File: config.mk
export PLATFORM = asap7
export DESIGN_NAME = cache_ctrl
export DESIGN_NICKNAME = d
export VERILOG_FILES = /design/src/rtl/cache_ctrl.sv
export SDC_FILE = /design/constraint.sdc
export NUM_CORES = 1
export LEC_CHECK = 0
export BUFFER_PORTS_ARGS = -buffer_cell BUFx2_ASAP7_75t_R
export CAP_MARGIN = 10
export CORE_UTILIZATION = 54
export CORNER = TC
export CTS_CLUSTER_DIAMETER = 10
export CTS_CLUSTER_SIZE = 12
export DETAILED_ROUTE_END_ITERATION = 16
export GPL_ROUTABILITY_DRIVEN = 1
export PLACE_DENSITY = 0.82
export SLEW_MARGIN = 20
export SYNTH_ARGS = -nofsm -noshare
export SYNTH_HDL_FRONTEND = slang
export SYNTH_SLANG_ARGS = --single-unit
File: constraint.sdc
# times in ps, capacitances in fF
create_clock -name clk_i -period 314 [get_ports clk_i]
set_input_delay 15.7 -clock clk_i [delete_from_list [all_inputs] [get_ports clk_i]]
set_output_delay 15.7 -clock clk_i [all_outputs]
set_load 1 [all_outputs]
File: src/rtl/cache_ctrl.sv
// cache_ctrl: per-request sequencer between the CPU port, the set array and backing memory.
// A request is accepted only in IDLE. The controller compares the address against the
// selected set. On a miss it writes back a dirty line word by word, fills the line from
// memory in four words, and then replays the original access once.
//
// Ports
//   clk_i, rst_ni        clock (rising edge), asynchronous active-low reset
//   cpu_*_i / cpu_*_o    request strobe/we/addr{tag,index,word}/wdata in; rdata, ready, err, busy out
//   set_*_o              command to the selected set (enable/comp/write, word, tag, data, valid)
//   set_*_i              response from the selected set (hit, dirty, valid, tag, data, ack)
//   mem_*_o / mem_*_i    word-wide memory request (req/we/addr/wdata) and response (rdata/ack)
//
// state    | meaning
// IDLE     | waiting for cpu_req
// CMP      | compare access to the set (also used for the replay)
// REL      | set_enable low for one cycle between two set commands
// WB_RD    | read word w of the victim line from the set
// WB_MEM   | write that word to memory
// FILL_MEM | read word w of the new line from memory
// FILL_WR  | write that word into the set
// DONE     | cpu_ready pulse
// ERR      | cpu_ready + cpu_err pulse
module cache_ctrl #(
  parameter int IDX_W   = 2,
  parameter int TIMEOUT = 64
) (
  input  logic              clk_i,
  input  logic              rst_ni,
  input  logic              cpu_req_i,
  input  logic              cpu_we_i,
  input  logic [6+IDX_W:0]  cpu_addr_i,
  input  logic [15:0]       cpu_wdata_i,
  output logic [15:0]       cpu_rdata_o,
  output logic              cpu_ready_o,
  output logic              cpu_err_o,
  output logic              cpu_busy_o,
  output logic [IDX_W-1:0]  set_sel_o,
  output logic              set_enable_o,
  output logic              set_comp_o,
  output logic              set_write_o,
  output logic [1:0]        set_word_o,
  output logic [4:0]        set_tag_o,
  output logic [15:0]       set_data_o,
  output logic              set_valid_o,
  input  logic              set_hit_i,
  input  logic              set_dirty_i,
  input  logic              set_valid_out_i,
  input  logic              set_ack_i,
  input  logic [4:0]        set_tag_out_i,
  input  logic [15:0]       set_data_out_i,
  output logic              mem_req_o,
  output logic              mem_we_o,
  output logic [6+IDX_W:0]  mem_addr_o,
  output logic [15:0]       mem_wdata_o,
  input  logic [15:0]       mem_rdata_i,
  input  logic              mem_ack_i
);

  localparam int TW = (TIMEOUT > 1) ? $clog2(TIMEOUT) : 1;

  typedef enum logic [3:0] {
    IDLE, CMP, REL, WB_RD, WB_MEM, FILL_MEM, FILL_WR, DONE, ERR
  } state_t;

  state_t            state_q, state_d, ret_q, ret_d;
  logic              we_q, we_d, replay_q, replay_d;
  logic [6+IDX_W:0]  addr_q, addr_d;
  logic [15:0]       wdata_q, wdata_d, rdata_q, rdata_d;
  logic [15:0]       wb_data_q, wb_data_d, fill_q, fill_d;
  logic [4:0]        wb_tag_q, wb_tag_d;
  logic [1:0]        w_q, w_d;
  logic [TW-1:0]     tmr_q, tmr_d;

  logic [4:0]        tag;
  logic [IDX_W-1:0]  idx;
  logic [1:0]        word;

  assign tag  = addr_q[6+IDX_W -: 5];
  assign idx  = addr_q[IDX_W+1:2];
  assign word = addr_q[1:0];

  always_ff @(posedge clk_i or negedge rst_ni) begin
    if (!rst_ni) begin
      state_q   <= IDLE;
      ret_q     <= IDLE;
      we_q      <= 1'b0;
      replay_q  <= 1'b0;
      addr_q    <= '0;
      wdata_q   <= '0;
      rdata_q   <= '0;
      wb_data_q <= '0;
      fill_q    <= '0;
      wb_tag_q  <= '0;
      w_q       <= '0;
      tmr_q     <= '0;
    end else begin
      state_q   <= state_d;
      ret_q     <= ret_d;
      we_q      <= we_d;
      replay_q  <= replay_d;
      addr_q    <= addr_d;
      wdata_q   <= wdata_d;
      rdata_q   <= rdata_d;
      wb_data_q <= wb_data_d;
      fill_q    <= fill_d;
      wb_tag_q  <= wb_tag_d;
      w_q       <= w_d;
      tmr_q     <= tmr_d;
    end
  end

  always_comb begin
    state_d   = state_q;
    ret_d     = ret_q;
    we_d      = we_q;
    replay_d  = replay_q;
    addr_d    = addr_q;
    wdata_d   = wdata_q;
    rdata_d   = rdata_q;
    wb_data_d = wb_data_q;
    fill_d    = fill_q;
    wb_tag_d  = wb_tag_q;
    w_d       = w_q;
    tmr_d     = tmr_q;

    cpu_rdata_o  = '0;
    cpu_ready_o  = 1'b0;
    cpu_err_o    = 1'b0;
    cpu_busy_o   = (state_q != IDLE);
    set_sel_o    = '0;
    set_enable_o = 1'b0;
    set_comp_o   = 1'b0;
    set_write_o  = 1'b0;
    set_word_o   = '0;
    set_tag_o    = '0;
    set_data_o   = '0;
    set_valid_o  = 1'b0;
    mem_req_o    = 1'b0;
    mem_we_o     = 1'b0;
    mem_addr_o   = '0;
    mem_wdata_o  = '0;

    case (state_q)
      IDLE: begin
        if (cpu_req_i) begin
          we_d     = cpu_we_i;
          addr_d   = cpu_addr_i;
          wdata_d  = cpu_wdata_i;
          w_d      = '0;
          replay_d = 1'b0;
          state_d  = CMP;
        end
      end
      CMP: begin
        set_sel_o    = idx;
        set_enable_o = 1'b1;
        set_comp_o   = 1'b1;
        set_write_o  = we_q;
        set_word_o   = word;
        set_tag_o    = tag;
        set_data_o   = wdata_q;
        set_valid_o  = we_q;
        if (set_ack_i) begin
          w_d = '0;
          if (set_hit_i && set_valid_out_i) begin
            rdata_d = set_data_out_i;
            state_d = DONE;
          end else if (replay_q) begin
            // the line was just filled; missing again means the set is misbehaving
            state_d = ERR;
          end else if (set_valid_out_i && set_dirty_i) begin
            ret_d   = WB_RD;
            state_d = REL;
          end else begin
            state_d = FILL_MEM;
          end
        end else if (tmr_q == '0) begin
          state_d = ERR;
        end
      end
      REL: state_d = ret_q;
      WB_RD: begin
        set_sel_o    = idx;
        set_enable_o = 1'b1;
        set_word_o   = w_q;
        if (set_ack_i) begin
          wb_data_d = set_data_out_i;
          wb_tag_d  = set_tag_out_i;
          state_d   = WB_MEM;
        end else if (tmr_q == '0) begin
          state_d = ERR;
        end
      end
      WB_MEM: begin
        // set_enable stays low here, which provides the gap before the next WB_RD
        mem_req_o   = 1'b1;
        mem_we_o    = 1'b1;
        mem_addr_o  = {wb_tag_q, idx, w_q};
        mem_wdata_o = wb_data_q;
        if (mem_ack_i) begin
          w_d     = w_q + 2'd1;
          state_d = (w_q == 2'd3) ? FILL_MEM : WB_RD;
        end else if (tmr_q == '0) begin
          state_d = ERR;
        end
      end
      FILL_MEM: begin
        mem_req_o  = 1'b1;
        mem_addr_o = {tag, idx, w_q};
        if (mem_ack_i) begin
          fill_d  = mem_rdata_i;
          state_d = FILL_WR;
        end else if (tmr_q == '0) begin
          state_d = ERR;
        end
      end
      FILL_WR: begin
        set_sel_o    = idx;
        set_enable_o = 1'b1;
        set_write_o  = 1'b1;
        set_word_o   = w_q;
        set_tag_o    = tag;
        set_data_o   = fill_q;
        // only the last word marks the line valid, so a partial line never hits
        set_valid_o  = (w_q == 2'd3);
        if (set_ack_i) begin
          w_d = w_q + 2'd1;
          if (w_q == 2'd3) begin
            replay_d = 1'b1;
            ret_d    = CMP;
            state_d  = REL;
          end else begin
            state_d = FILL_MEM;
          end
        end else if (tmr_q == '0) begin
          state_d = ERR;
        end
      end
      DONE: begin
        cpu_ready_o = 1'b1;
        cpu_rdata_o = rdata_q;
        state_d     = IDLE;
      end
      ERR: begin
        cpu_ready_o = 1'b1;
        cpu_err_o   = 1'b1;
        state_d     = IDLE;
      end
      default: state_d = IDLE;
    endcase

    // every command is a state change, so reloading on any transition restarts the wait budget
    if (state_d != state_q) tmr_d = TW'(TIMEOUT - 1);
    else if (tmr_q != '0)   tmr_d = tmr_q - TW'(1);
  end

endmodule

==> results of run 1 <==
## state kept, by name, indices dropped and copies added, names as in the netlist
signal     count
state_q        4
wb_data_q     16
tmr_q          6
rdata_q       16
ret_q          2
w_q            2
wb_tag_q       5
replay_q       1
wdata_q       16
addr_q         9
we_q           1
fill_q        16
## cell usage after synthesis (all sizes together)
cell         n  share of area
AND4         7         0.0099
OAI22       24          0.048
OA211        2         0.0032
OR4          1         0.0014
OA21        20          0.028
AO221        4         0.0081
NAND2       36          0.044
AO21        77          0.093
AOI21        6         0.0097
NAND3        1         0.0022
OA222        1         0.0024
AO22         1         0.0018
TIEHI        1        0.00061
AO211        2         0.0065
OR2          2         0.0024
AOI22        1         0.0020
NOR2       109           0.13
AND2        15          0.019
OAI21        2         0.0032
BUF         30          0.033
AND5         2         0.0057
AND3        14          0.017
AO32         5         0.0081
OR3          6         0.0073
XOR2         1         0.0022
DFFASRHQN   94           0.49
INV         23          0.015
## metrics by stage
stage / TNS (ps) / worst slack, ps
floorplan: 0 / 27.4
global placement: 0 / 15.3
detailed placement: 0 / 9.08
CTS: -34.6 / -4.32
global route: -316 / -16.6
finish: -90.3 / -9.03
## area by class of cell
class                   instances  area (um^2)  share of cell area
clock buffers                  12         1.14              0.0107
clock inverters                 3        0.262             0.00246
inverters                      23         1.12              0.0105
multi-input cells             339         33.5               0.315
flip-flops and latches         94         35.6               0.334
well taps                      84         2.45              0.0230
tie cells                      94         4.11              0.0386
repair buffers                354         28.3               0.266
## routing by layer
layer / track usage / part of all wire / vias to the layer above
M6: 0 / 0 / 0
M4: 0.0448 / 0.14 / 103
M2: 0.266 / 0.29 / 3514
M3: 0.282 / 0.52 / 670
M5: 0.0462 / 0.046 / 0
M1: - / - / 2410
M7: 0 / 0 / -
## logic make-up after synthesis
logic type | after synthesis | synth area share
simple gates | 193 | 0.241
compound gates | 145 | 0.215
flops | 94 | 0.494
buf+inv | 53 | 0.0479
xor+xnor | 1 | 0.00222
other cells | 1 | 0.000606
## worst paths after layout
kind / from / endpoint / slack, ps / cells past startpoint
setup / recovery: state_q[2] / set_data_o[9] / -9 / 5
max in group asynchronous: rst_ni / addr_q[3] / 241 / 5
setup reg to reg: state_q[2] / tmr_q[0] / 2 / 7
min in group asynchronous: rst_ni / wb_data_q[15] / 9 / 5
hold / removal: mem_rdata_i[3] / fill_q[3] / 2 / 4
hold reg to reg: ret_q[0] / ret_q[0] / 57 / 1
## what timing repair did
| action | 4_1_cts | 5_1_grt |
|---|---|---|
| endpoints found under the setup margin | 59 | 73 |
| setup buffers | 7 | 6 |
| gates resized for setup | 41 | 37 |
| hold endpoints to repair | 175 | 13 |
| hold buffers | 155 | 12 |
| cloned | 2 | 2 |
| pin swaps | 1 | 11 |
## power by group through the flow
stage	Sequential, uW	Combinational, uW	Clock, uW
after detailed placement	750	822	0
after global routing	753	1060	192
after global placement	744	809	0
after floorplan	732	637	0
after CTS	738	945	182
final	746	1020	183
## worst min-delay path, stage by stage
cell and delay, ps:
BUFx2 15, BUFx2 17, BUFx2 18, AO21x1 20
==> impl_metrics.env, run 1 <==
export IMPL_drive_above_1_share=0.467
export IMPL_rsz0062_at_grt="true"
export IMPL_drc_errors=0
export IMPL_path_delay_family="buffers and inverters"
export IMPL_core_region_area_um2=130
export IMPL_cts_root_buf="BUFx4"
export IMPL_ios=146
export IMPL_clk_latency_ps=65
export IMPL_yosys_warnings=1
export IMPL_dp_final_hpwl_um=1230
export IMPL_leakage_uw=0.0831
export IMPL_p_int_uw=1190
export IMPL_skew_ps=4.53
export IMPL_numCtsBuffers=9
export IMPL_netlist_instances=487
export IMPL_swShare=0.388
export IMPL_clockBufferDepth=2
export IMPL_layout_common_cells="BUFx2, NOR2x1, DFFASRHQNx1, TIEHIx1, AO21x1"
export IMPL_nFillCells=539
export IMPL_wl_m3_um=1070
export IMPL_place_gp_congestion=0.648
export IMPL_nets=986
export IMPL_relSlewSlack=0.406
export IMPL_crit_buf_inv=3
export IMPL_path_cells="BUFx3, OR4x2, BUFx6f, OAI22x1, BUFx3"
export IMPL_wl_um=2040
export IMPL_syn_to_final_growth_pct=47.6
export IMPL_slew_viol_final=0
export IMPL_tightestPinTransition_ps=190
export IMPL_crit_top_cell="BUFx3"
export IMPL_crit_fanout=9
export IMPL_dp_cells=804
export IMPL_critPathCaptureType="primary output"
export IMPL_ant_nets=0
export IMPL_worst_setup_path_type="flip-flop to primary output"
export IMPL_die_h_um=13.6
export IMPL_pwr_share_clk=0.094
export IMPL_required_ps=298
export IMPL_hold_viol=0
export IMPL_wirelength_m2_um=593
export IMPL_stdcell_area_um2=107
export IMPL_die_width_um=13.6
export IMPL_ys_seq_area_frac=0.494
export IMPL_hold_path_class="primary input to flip-flop"
export IMPL_grt_pass1_wl_um=3050
export IMPL_setup_viol=22
export IMPL_dieArea_um2=184
export IMPL_grt_max_degree=93
export IMPL_period_share=1.03
export IMPL_violations="setup timing"
export IMPL_drt_iter0_drc=117
export IMPL_num_rows=42
export IMPL_final_common_cell="BUFx2"
export IMPL_cp_data_arrival_time_ps=307
export IMPL_crit_slowest_cell="DFFASRHQNx1"
export IMPL_whs_ps=1.78
export IMPL_port_buffers=145
export IMPL_grt_overflow=0
export IMPL_synth_cell_types=34
export IMPL_m4_length_um=284
export IMPL_dpl_cell_area_um2=89.6
export IMPL_track_usage=0.131
export IMPL_final_cells=1003
export IMPL_num_antenna_cells=0
export IMPL_status="finished with violations"
export IMPL_powerDensity_nw_per_um2=18300
export IMPL_synthesis_area_um2=72.2
export IMPL_grt_pass1_vias=6179
export IMPL_clkTransAtPathRegs_ps=29
export IMPL_total_power_uw=1950
export IMPL_h_tree_depth=3
export IMPL_vias_per_cell=6.68
export IMPL_cts_tree="built"
export IMPL_min_period_ps=323
export IMPL_fmax_ghz=3.10
export IMPL_power_switching_uw=756
export IMPL_clkSinkCount=94
export IMPL_seq_power_share=0.382
export IMPL_combPwrFrac=0.524
export IMPL_start_kind="flip-flop"
export IMPL_syn_avg_cell_area_um2=0.148
export IMPL_vdd_drop_max_v=0.00767
export IMPL_post_route_util=0.817
export IMPL_firstDrtPassIters=4
export IMPL_wl_per_cell_um=2.04
export IMPL_cpPeakStageDelay_ps=80
export IMPL_start_util=0.553
export IMPL_maxCapViolCount=0
export IMPL_ys_ff_latch=94
export IMPL_via_count=6697
export IMPL_worst_slack_ps=-9.03
No activity file was read; power rests on OpenSTA's default activity.
==> run 2: changes to the inputs <==
--- a/config.mk
+++ b/config.mk
@@ -5,15 +5,16 @@
 export SDC_FILE = /design/constraint.sdc
 export NUM_CORES = 1
 export LEC_CHECK = 0
+export ABC_AREA = 1
 export BUFFER_PORTS_ARGS = -buffer_cell BUFx2_ASAP7_75t_R
 export CAP_MARGIN = 10
-export CORE_UTILIZATION = 54
+export CORE_UTILIZATION = 55
 export CORNER = TC
 export CTS_CLUSTER_DIAMETER = 10
 export CTS_CLUSTER_SIZE = 12
 export DETAILED_ROUTE_END_ITERATION = 16
 export GPL_ROUTABILITY_DRIVEN = 1
-export PLACE_DENSITY = 0.82
+export PLACE_DENSITY = 0.83
 export SLEW_MARGIN = 20
 export SYNTH_ARGS = -nofsm -noshare
 export SYNTH_HDL_FRONTEND = slang
==> constraint.sdc (replaced) <==
# times in ps, capacitances in fF
create_clock -name clk_i -period 340 [get_ports clk_i]
set_input_delay 17 -clock clk_i [delete_from_list [all_inputs] [get_ports clk_i]]
set_output_delay 17 -clock clk_i [all_outputs]
set_load 1 [all_outputs]
==> impl_metrics.env, run 2 <==
export IMPL_status="finished with violations"
export IMPL_violations="hold timing"
export IMPL_ys_seq_area_frac=0.475
export IMPL_swShare=0.403
export IMPL_firstDrtPassIters=3
export IMPL_dp_final_hpwl_um=1260
export IMPL_cp_data_arrival_time_ps=383
export IMPL_vdd_drop_max_v=0.00651
export IMPL_grt_max_degree=49
export IMPL_tightestPinTransition_ps=219
export IMPL_clk_latency_ps=66
export IMPL_drc_errors=0
export IMPL_netlist_top_cells_count="DFFASRHQNx1, NOR2x1, AO21x1, NAND2x1, INVx1"
export IMPL_power_switching_uw=746
export IMPL_track_usage=0.131
export IMPL_yosys_warnings=1
export IMPL_r2r_end="tmr_q[4]"
export IMPL_wl_per_cell_um=2.05
export IMPL_ant_nets=0
export IMPL_slew_viol_final=0
export IMPL_dpl_cell_area_um2=91.7
export IMPL_core_region_area_um2=132
export IMPL_num_rows=42
export IMPL_synthesis_area_um2=75.1
export IMPL_dieArea_um2=187
export IMPL_synth_top_area_cell="DFFASRHQNx1"
export IMPL_p_int_uw=1110
export IMPL_wl_m3_um=1110
export IMPL_m4_length_um=293
export IMPL_rsz0062_at_grt="true"
export IMPL_crit_fanout=7
export IMPL_vias_per_cell=6.56
export IMPL_combPwrFrac=0.548
export IMPL_wirelength_m2_um=617
export IMPL_rr_startpoint="state_q[0]"
export IMPL_numCtsBuffers=9
export IMPL_die_width_um=13.7
export IMPL_fin_setup_tns_ps=0
export IMPL_total_power_uw=1850
export IMPL_nets=1011
export IMPL_place_gp_congestion=0.579
export IMPL_synthTopCellsByArea="DFFASRHQNx1, NOR2x1, AO21x1"
export IMPL_start_util=0.570
export IMPL_port_buffers=145
export IMPL_setup_viol=0
export IMPL_pwr_share_clk=0.102
export IMPL_clkSinkCount=94
export IMPL_via_count=6747
export IMPL_r2r_worst_path_cells=12
export IMPL_clockBufferDepth=2
export IMPL_die_h_um=13.7
export IMPL_syn_to_final_growth_pct=43.6
export IMPL_start_kind="flip-flop"
export IMPL_leakage_uw=0.0825
export IMPL_relSlewSlack=0.316
export IMPL_h_tree_depth=3
export IMPL_critPathCaptureType="flip-flop"
export IMPL_stdcell_area_um2=108
export IMPL_grt_pass1_wl_um=3170
export IMPL_grt_pass1_vias=6269
export IMPL_ys_ff_latch=94
export IMPL_synthFlopType="DFFASRHQNx1"
export IMPL_required_ps=388
export IMPL_worst_setup_path_type="flip-flop to flip-flop"
export IMPL_layout_common_cells="BUFx2, DFFASRHQNx1, TIEHIx1"
export IMPL_cts_root_buf="BUFx4"
export IMPL_ios=146
export IMPL_num_antenna_cells=0
export IMPL_reg2reg_slack_ps=5
export IMPL_seq_power_share=0.351
export IMPL_drt_iter0_drc=275
export IMPL_maxCapViolCount=0
export IMPL_min_period_ps=335
export IMPL_netlist_instances=514
export IMPL_synth_cell_types=31
export IMPL_yosys_area_top_type_share=0.475
export IMPL_powerDensity_nw_per_um2=17200
export IMPL_wl_um=2110
export IMPL_clkTransAtPathRegs_ps=27
export IMPL_whs_ps=-0.463
export IMPL_final_common_cell="BUFx2"
export IMPL_hold_viol=1
export IMPL_yosysMostFrequentCell="DFFASRHQNx1"
export IMPL_fmax_ghz=2.98
export IMPL_grt_overflow=0
export IMPL_period_share=0.986
export IMPL_ys_async_sr_fraction=1.00
export IMPL_syn_avg_cell_area_um2=0.146
export IMPL_hold_path_class="primary input to asynchronous set/reset pin"
export IMPL_cts_tree="built"
export IMPL_skew_ps=5.06
export IMPL_drive_above_1_share=0.463
[run 2: cell types whose count changed in the layout (fill, tap and decap cells not counted), sizes merged, moves of 8 or more]
cell   before  now
AND3       14   24
OA21       20   40
INV        26   52
NAND3       1   12
NAND2      36   57
AO21       77   57
NOR2      109   87
OAI21       2   10
OAI22      24   16
[run 2: per-stage QoR]
step	instances	worst slack, ps	util
final	1029	4.87	0.819
after global routing	1029	-7.64	0.819
after CTS	1002	1.80	0.798
after detailed placement	831	9.08	0.697
after global placement	831	14.1	0.697
after floorplan	607	12.9	-
[run 2: what timing repair did]
action                                  in CTS  in global routing
hold buffers                               150                  5
pin swaps                                    0                 14
gates resized for setup                     10                 10
endpoints found under the setup margin      33                 55
endpoints found under the hold margin      128                  5
gates cloned                                 1                  0
setup buffers                                4                 22
[run 2: layer usage]
layer / vias to the layer above / global-route usage / part of all wire
M1: 2446 / - / -
M2: 3535 / 0.276 / 0.29
M3: 659 / 0.278 / 0.52
M4: 107 / 0.0389 / 0.14
M5: 0 / 0.0451 / 0.044
M6: 0 / 0 / 0
M7: - / 0 / 0
[run 2: kinds of logic (layout without fill, tap and decap cells)]
logic type             Yosys count  after routing  synth area share
buffers and inverters           74            412            0.0633
flip-flops                      94             94             0.475
AND/OR/NAND/NOR                202            202             0.260
AO/OA/AOI/OAI                  141            141             0.197
XOR/XNOR                         2              2           0.00447
other                            1             94          0.000583
[run 2: worst max-delay path by stage]
| stage | cells past startpoint | slack (ps) | end | from |
|---|---|---|---|---|
| after global routing | 12 | -8 | tmr_q[4] | state_q[0] |
| after global placement | 7 | 14 | tmr_q[4] | state_q[3] |
| after CTS | 7 | 2 | set_data_o[13] | state_q[3] |
| after floorplan | 10 | 13 | tmr_q[0] | state_q[2] |
| after detailed placement | 10 | 9 | tmr_q[4] | state_q[3] |
| final | 12 | 5 | tmr_q[4] | state_q[0] |
[run 2: area by class of cell]
class,instances,area (um^2)
tie,94,4.11
fill,504,23.8
timing repair buffer,348,26.8
inverter,48,2.27
sequential,94,35.6
clock inverter,4,0.365
clock buffer,12,1.27
tap,84,2.45
multi-input combinational,345,34.9
[run 2: critical path, stage by stage (launching register included)]
cell         delay (ps)
DFFASRHQNx1          58
BUFx3                34
NOR2x2               31
NAND2x2              34
INVx3                16
OAI21x1              17
OAI21x1              18
NAND2x1              21
AOI21x1              13
NOR2x1               15
AOI21x1              17
BUFx3                26
NAND3x1              12
[run 2: power groups by stage]
stage	registers, uW	logic (uW)	clock network (uW)
finish	649	1010	188
detailed placement	656	829	0
global placement	653	820	0
floorplan	646	656	0
global route	656	1050	197
CTS	644	913	187
==> run 3: changes to the inputs <==
==> constraint.sdc (replaced) <==
# times in ps, capacitances in fF
create_clock -name clk_i -period 370 [get_ports clk_i]
set_input_delay 18.5 -clock clk_i [delete_from_list [all_inputs] [get_ports clk_i]]
set_output_delay 18.5 -clock clk_i [all_outputs]
set_load 1 [all_outputs]
==> impl_metrics.env, run 3 (synthesis gave the netlist of run 2 again) <==
export IMPL_status="finished with violations"
export IMPL_violations="hold timing"
export IMPL_ant_nets=0
export IMPL_dieArea_um2=187
export IMPL_m4_length_um=225
export IMPL_min_period_ps=351
export IMPL_drive_above_1_share=0.429
export IMPL_rsz0062_at_grt="false"
export IMPL_relSlewSlack=0.359
export IMPL_via_count=6366
export IMPL_grt_max_degree=50
export IMPL_grt_overflow=0
export IMPL_clockBufferDepth=2
export IMPL_syn_to_final_growth_pct=37.4
export IMPL_cts_tree="built"
export IMPL_hold_path_class="primary input to asynchronous set/reset pin"
export IMPL_h_tree_depth=3
export IMPL_slew_viol_final=0
export IMPL_fmax_ghz=2.85
export IMPL_numCtsBuffers=9
export IMPL_fin_setup_tns_ps=0
export IMPL_clkSinkCount=94
export IMPL_whs_ps=-1.94
export IMPL_path_cells="BUFx3, INVx5, NOR2x2, NAND2x2, BUFx3, OAI22x1, BUFx2"
export IMPL_clk_latency_ps=65
export IMPL_powerDensity_nw_per_um2=15400
export IMPL_core_region_area_um2=132
export IMPL_required_ps=352
export IMPL_wirelength_m2_um=608
export IMPL_num_rows=42
export IMPL_clkTransAtPathRegs_ps=26
export IMPL_dp_final_hpwl_um=1260
export IMPL_worst_setup_path_type="flip-flop to primary output"
export IMPL_worst_slack_ps=18.8
export IMPL_start_kind="flip-flop"
export IMPL_die_width_um=13.7
export IMPL_layout_common_cells="BUFx2, DFFASRHQNx1, TIEHIx1"
export IMPL_start_util=0.570
export IMPL_tightestPinTransition_ps=205
export IMPL_drt_iter0_drc=157
export IMPL_leakage_uw=0.0754
export IMPL_dp_cells=825
export IMPL_maxCapViolCount=0
export IMPL_grt_pass1_vias=6116
export IMPL_firstDrtPassIters=4
export IMPL_port_buffers=145
export IMPL_vias_per_cell=6.53
export IMPL_cts_root_buf="BUFx4"
export IMPL_crit_top_cell="BUFx3"
export IMPL_track_usage=0.121
export IMPL_ios=146
export IMPL_skew_ps=3.71
export IMPL_vdd_drop_max_v=0.00644
export IMPL_wl_per_cell_um=1.90
export IMPL_crit_slowest_cell="DFFASRHQNx1"
export IMPL_grt_pass1_wl_um=2960
export IMPL_die_h_um=13.7
export IMPL_final_common_cell="BUFx2"
export IMPL_place_gp_congestion=0.563
export IMPL_preCtsSetupSlack_ps=22.5
export IMPL_setup_viol=0
export IMPL_period_share=0.949
export IMPL_critPathCaptureType="primary output"
export IMPL_wl_um=1850
export IMPL_num_antenna_cells=0
export IMPL_final_cells=975
export IMPL_nets=957
export IMPL_wl_m3_um=911
export IMPL_cp_data_arrival_time_ps=333
export IMPL_drc_errors=0
export IMPL_hold_viol=2
export IMPL_crit_fanout=17
export IMPL_cpPeakStageDelay_ps=60
==> run 3: cell type report <==
class                           count  area [um^2]
Clock buffer                       15         1.92
Fill cell                         571         28.6
Tie cell                           94         4.11
Timing Repair Buffer              294         21.9
Tap cell                           84         2.45
Inverter                           48         2.26
Clock inverter                      1       0.0875
Sequential cell                    94         35.6
Multi-Input combinational cell    345         34.7
==> run 3: path summary, 6_finish.rpt <==
| check | start | endpoint | slack, ps | cells past startpoint |
|---|---|---|---|---|
| worst max register to register | state_q[0] | tmr_q[5] | 32 | 10 |
| max in group asynchronous | rst_ni | state_q[0] | 286 | 4 |
| worst min register to register | ret_q[0] | ret_q[0] | 55 | 1 |
| worst max-delay path | state_q[0] | set_data_o[5] | 19 | 7 |
| min in group clk_i | cpu_req_i | addr_q[4] | 3 | 3 |
| worst min-delay path | rst_ni | state_q[1] | -2 | 4 |
==> run 3: power by group <==
| group | total [uW] | leakage [uW] | switching, uW | internal [uW] |
|---|---|---|---|---|
| clock network | 196 | 0.00258 | 99.0 | 97.3 |
| logic | 794 | 0.0559 | 422 | 372 |
| registers | 594 | 0.0169 | 110 | 484 |
| total | 1580 | 0.0754 | 631 | 953 |
==> run 3: layer usage <==
metal  vias up  global-route usage  share of wire
M7           -                   0              0
M6           0                   0              0
M5           0              0.0534          0.056
M4         108              0.0314           0.12
M3         565               0.245           0.49
M2        3354               0.264           0.33
M1        2339                   -              -
==> run 3: timing repair <==
item,4_1_cts,5_1_grt
setup buffers,1,0
hold buffers,127,6
gates resized for setup,0,3
hold endpoints to repair,127,6
setup endpoints to repair,16,16
cloned,0,0
==> run 3: through the flow <==
stage | cell area, um^2 | total power (uW) | utilization
floorplan | 79.1 | 1200 | -
global placement | 91.2 | 1340 | 0.692
detailed placement | 91.2 | 1350 | 0.692
CTS | 103 | 1570 | 0.779
global route | 103 | 1640 | 0.783
finish | 103 | 1580 | 0.783
==> run 3: critical path: cells and delay by family (launching register included) <==
kind / cells / cell delay, ps
buffers and inverters: 4 / 130
AO/OA/AOI/OAI: 1 / 26
AND/OR/NAND/NOR: 2 / 42
flip-flops: 1 / 60
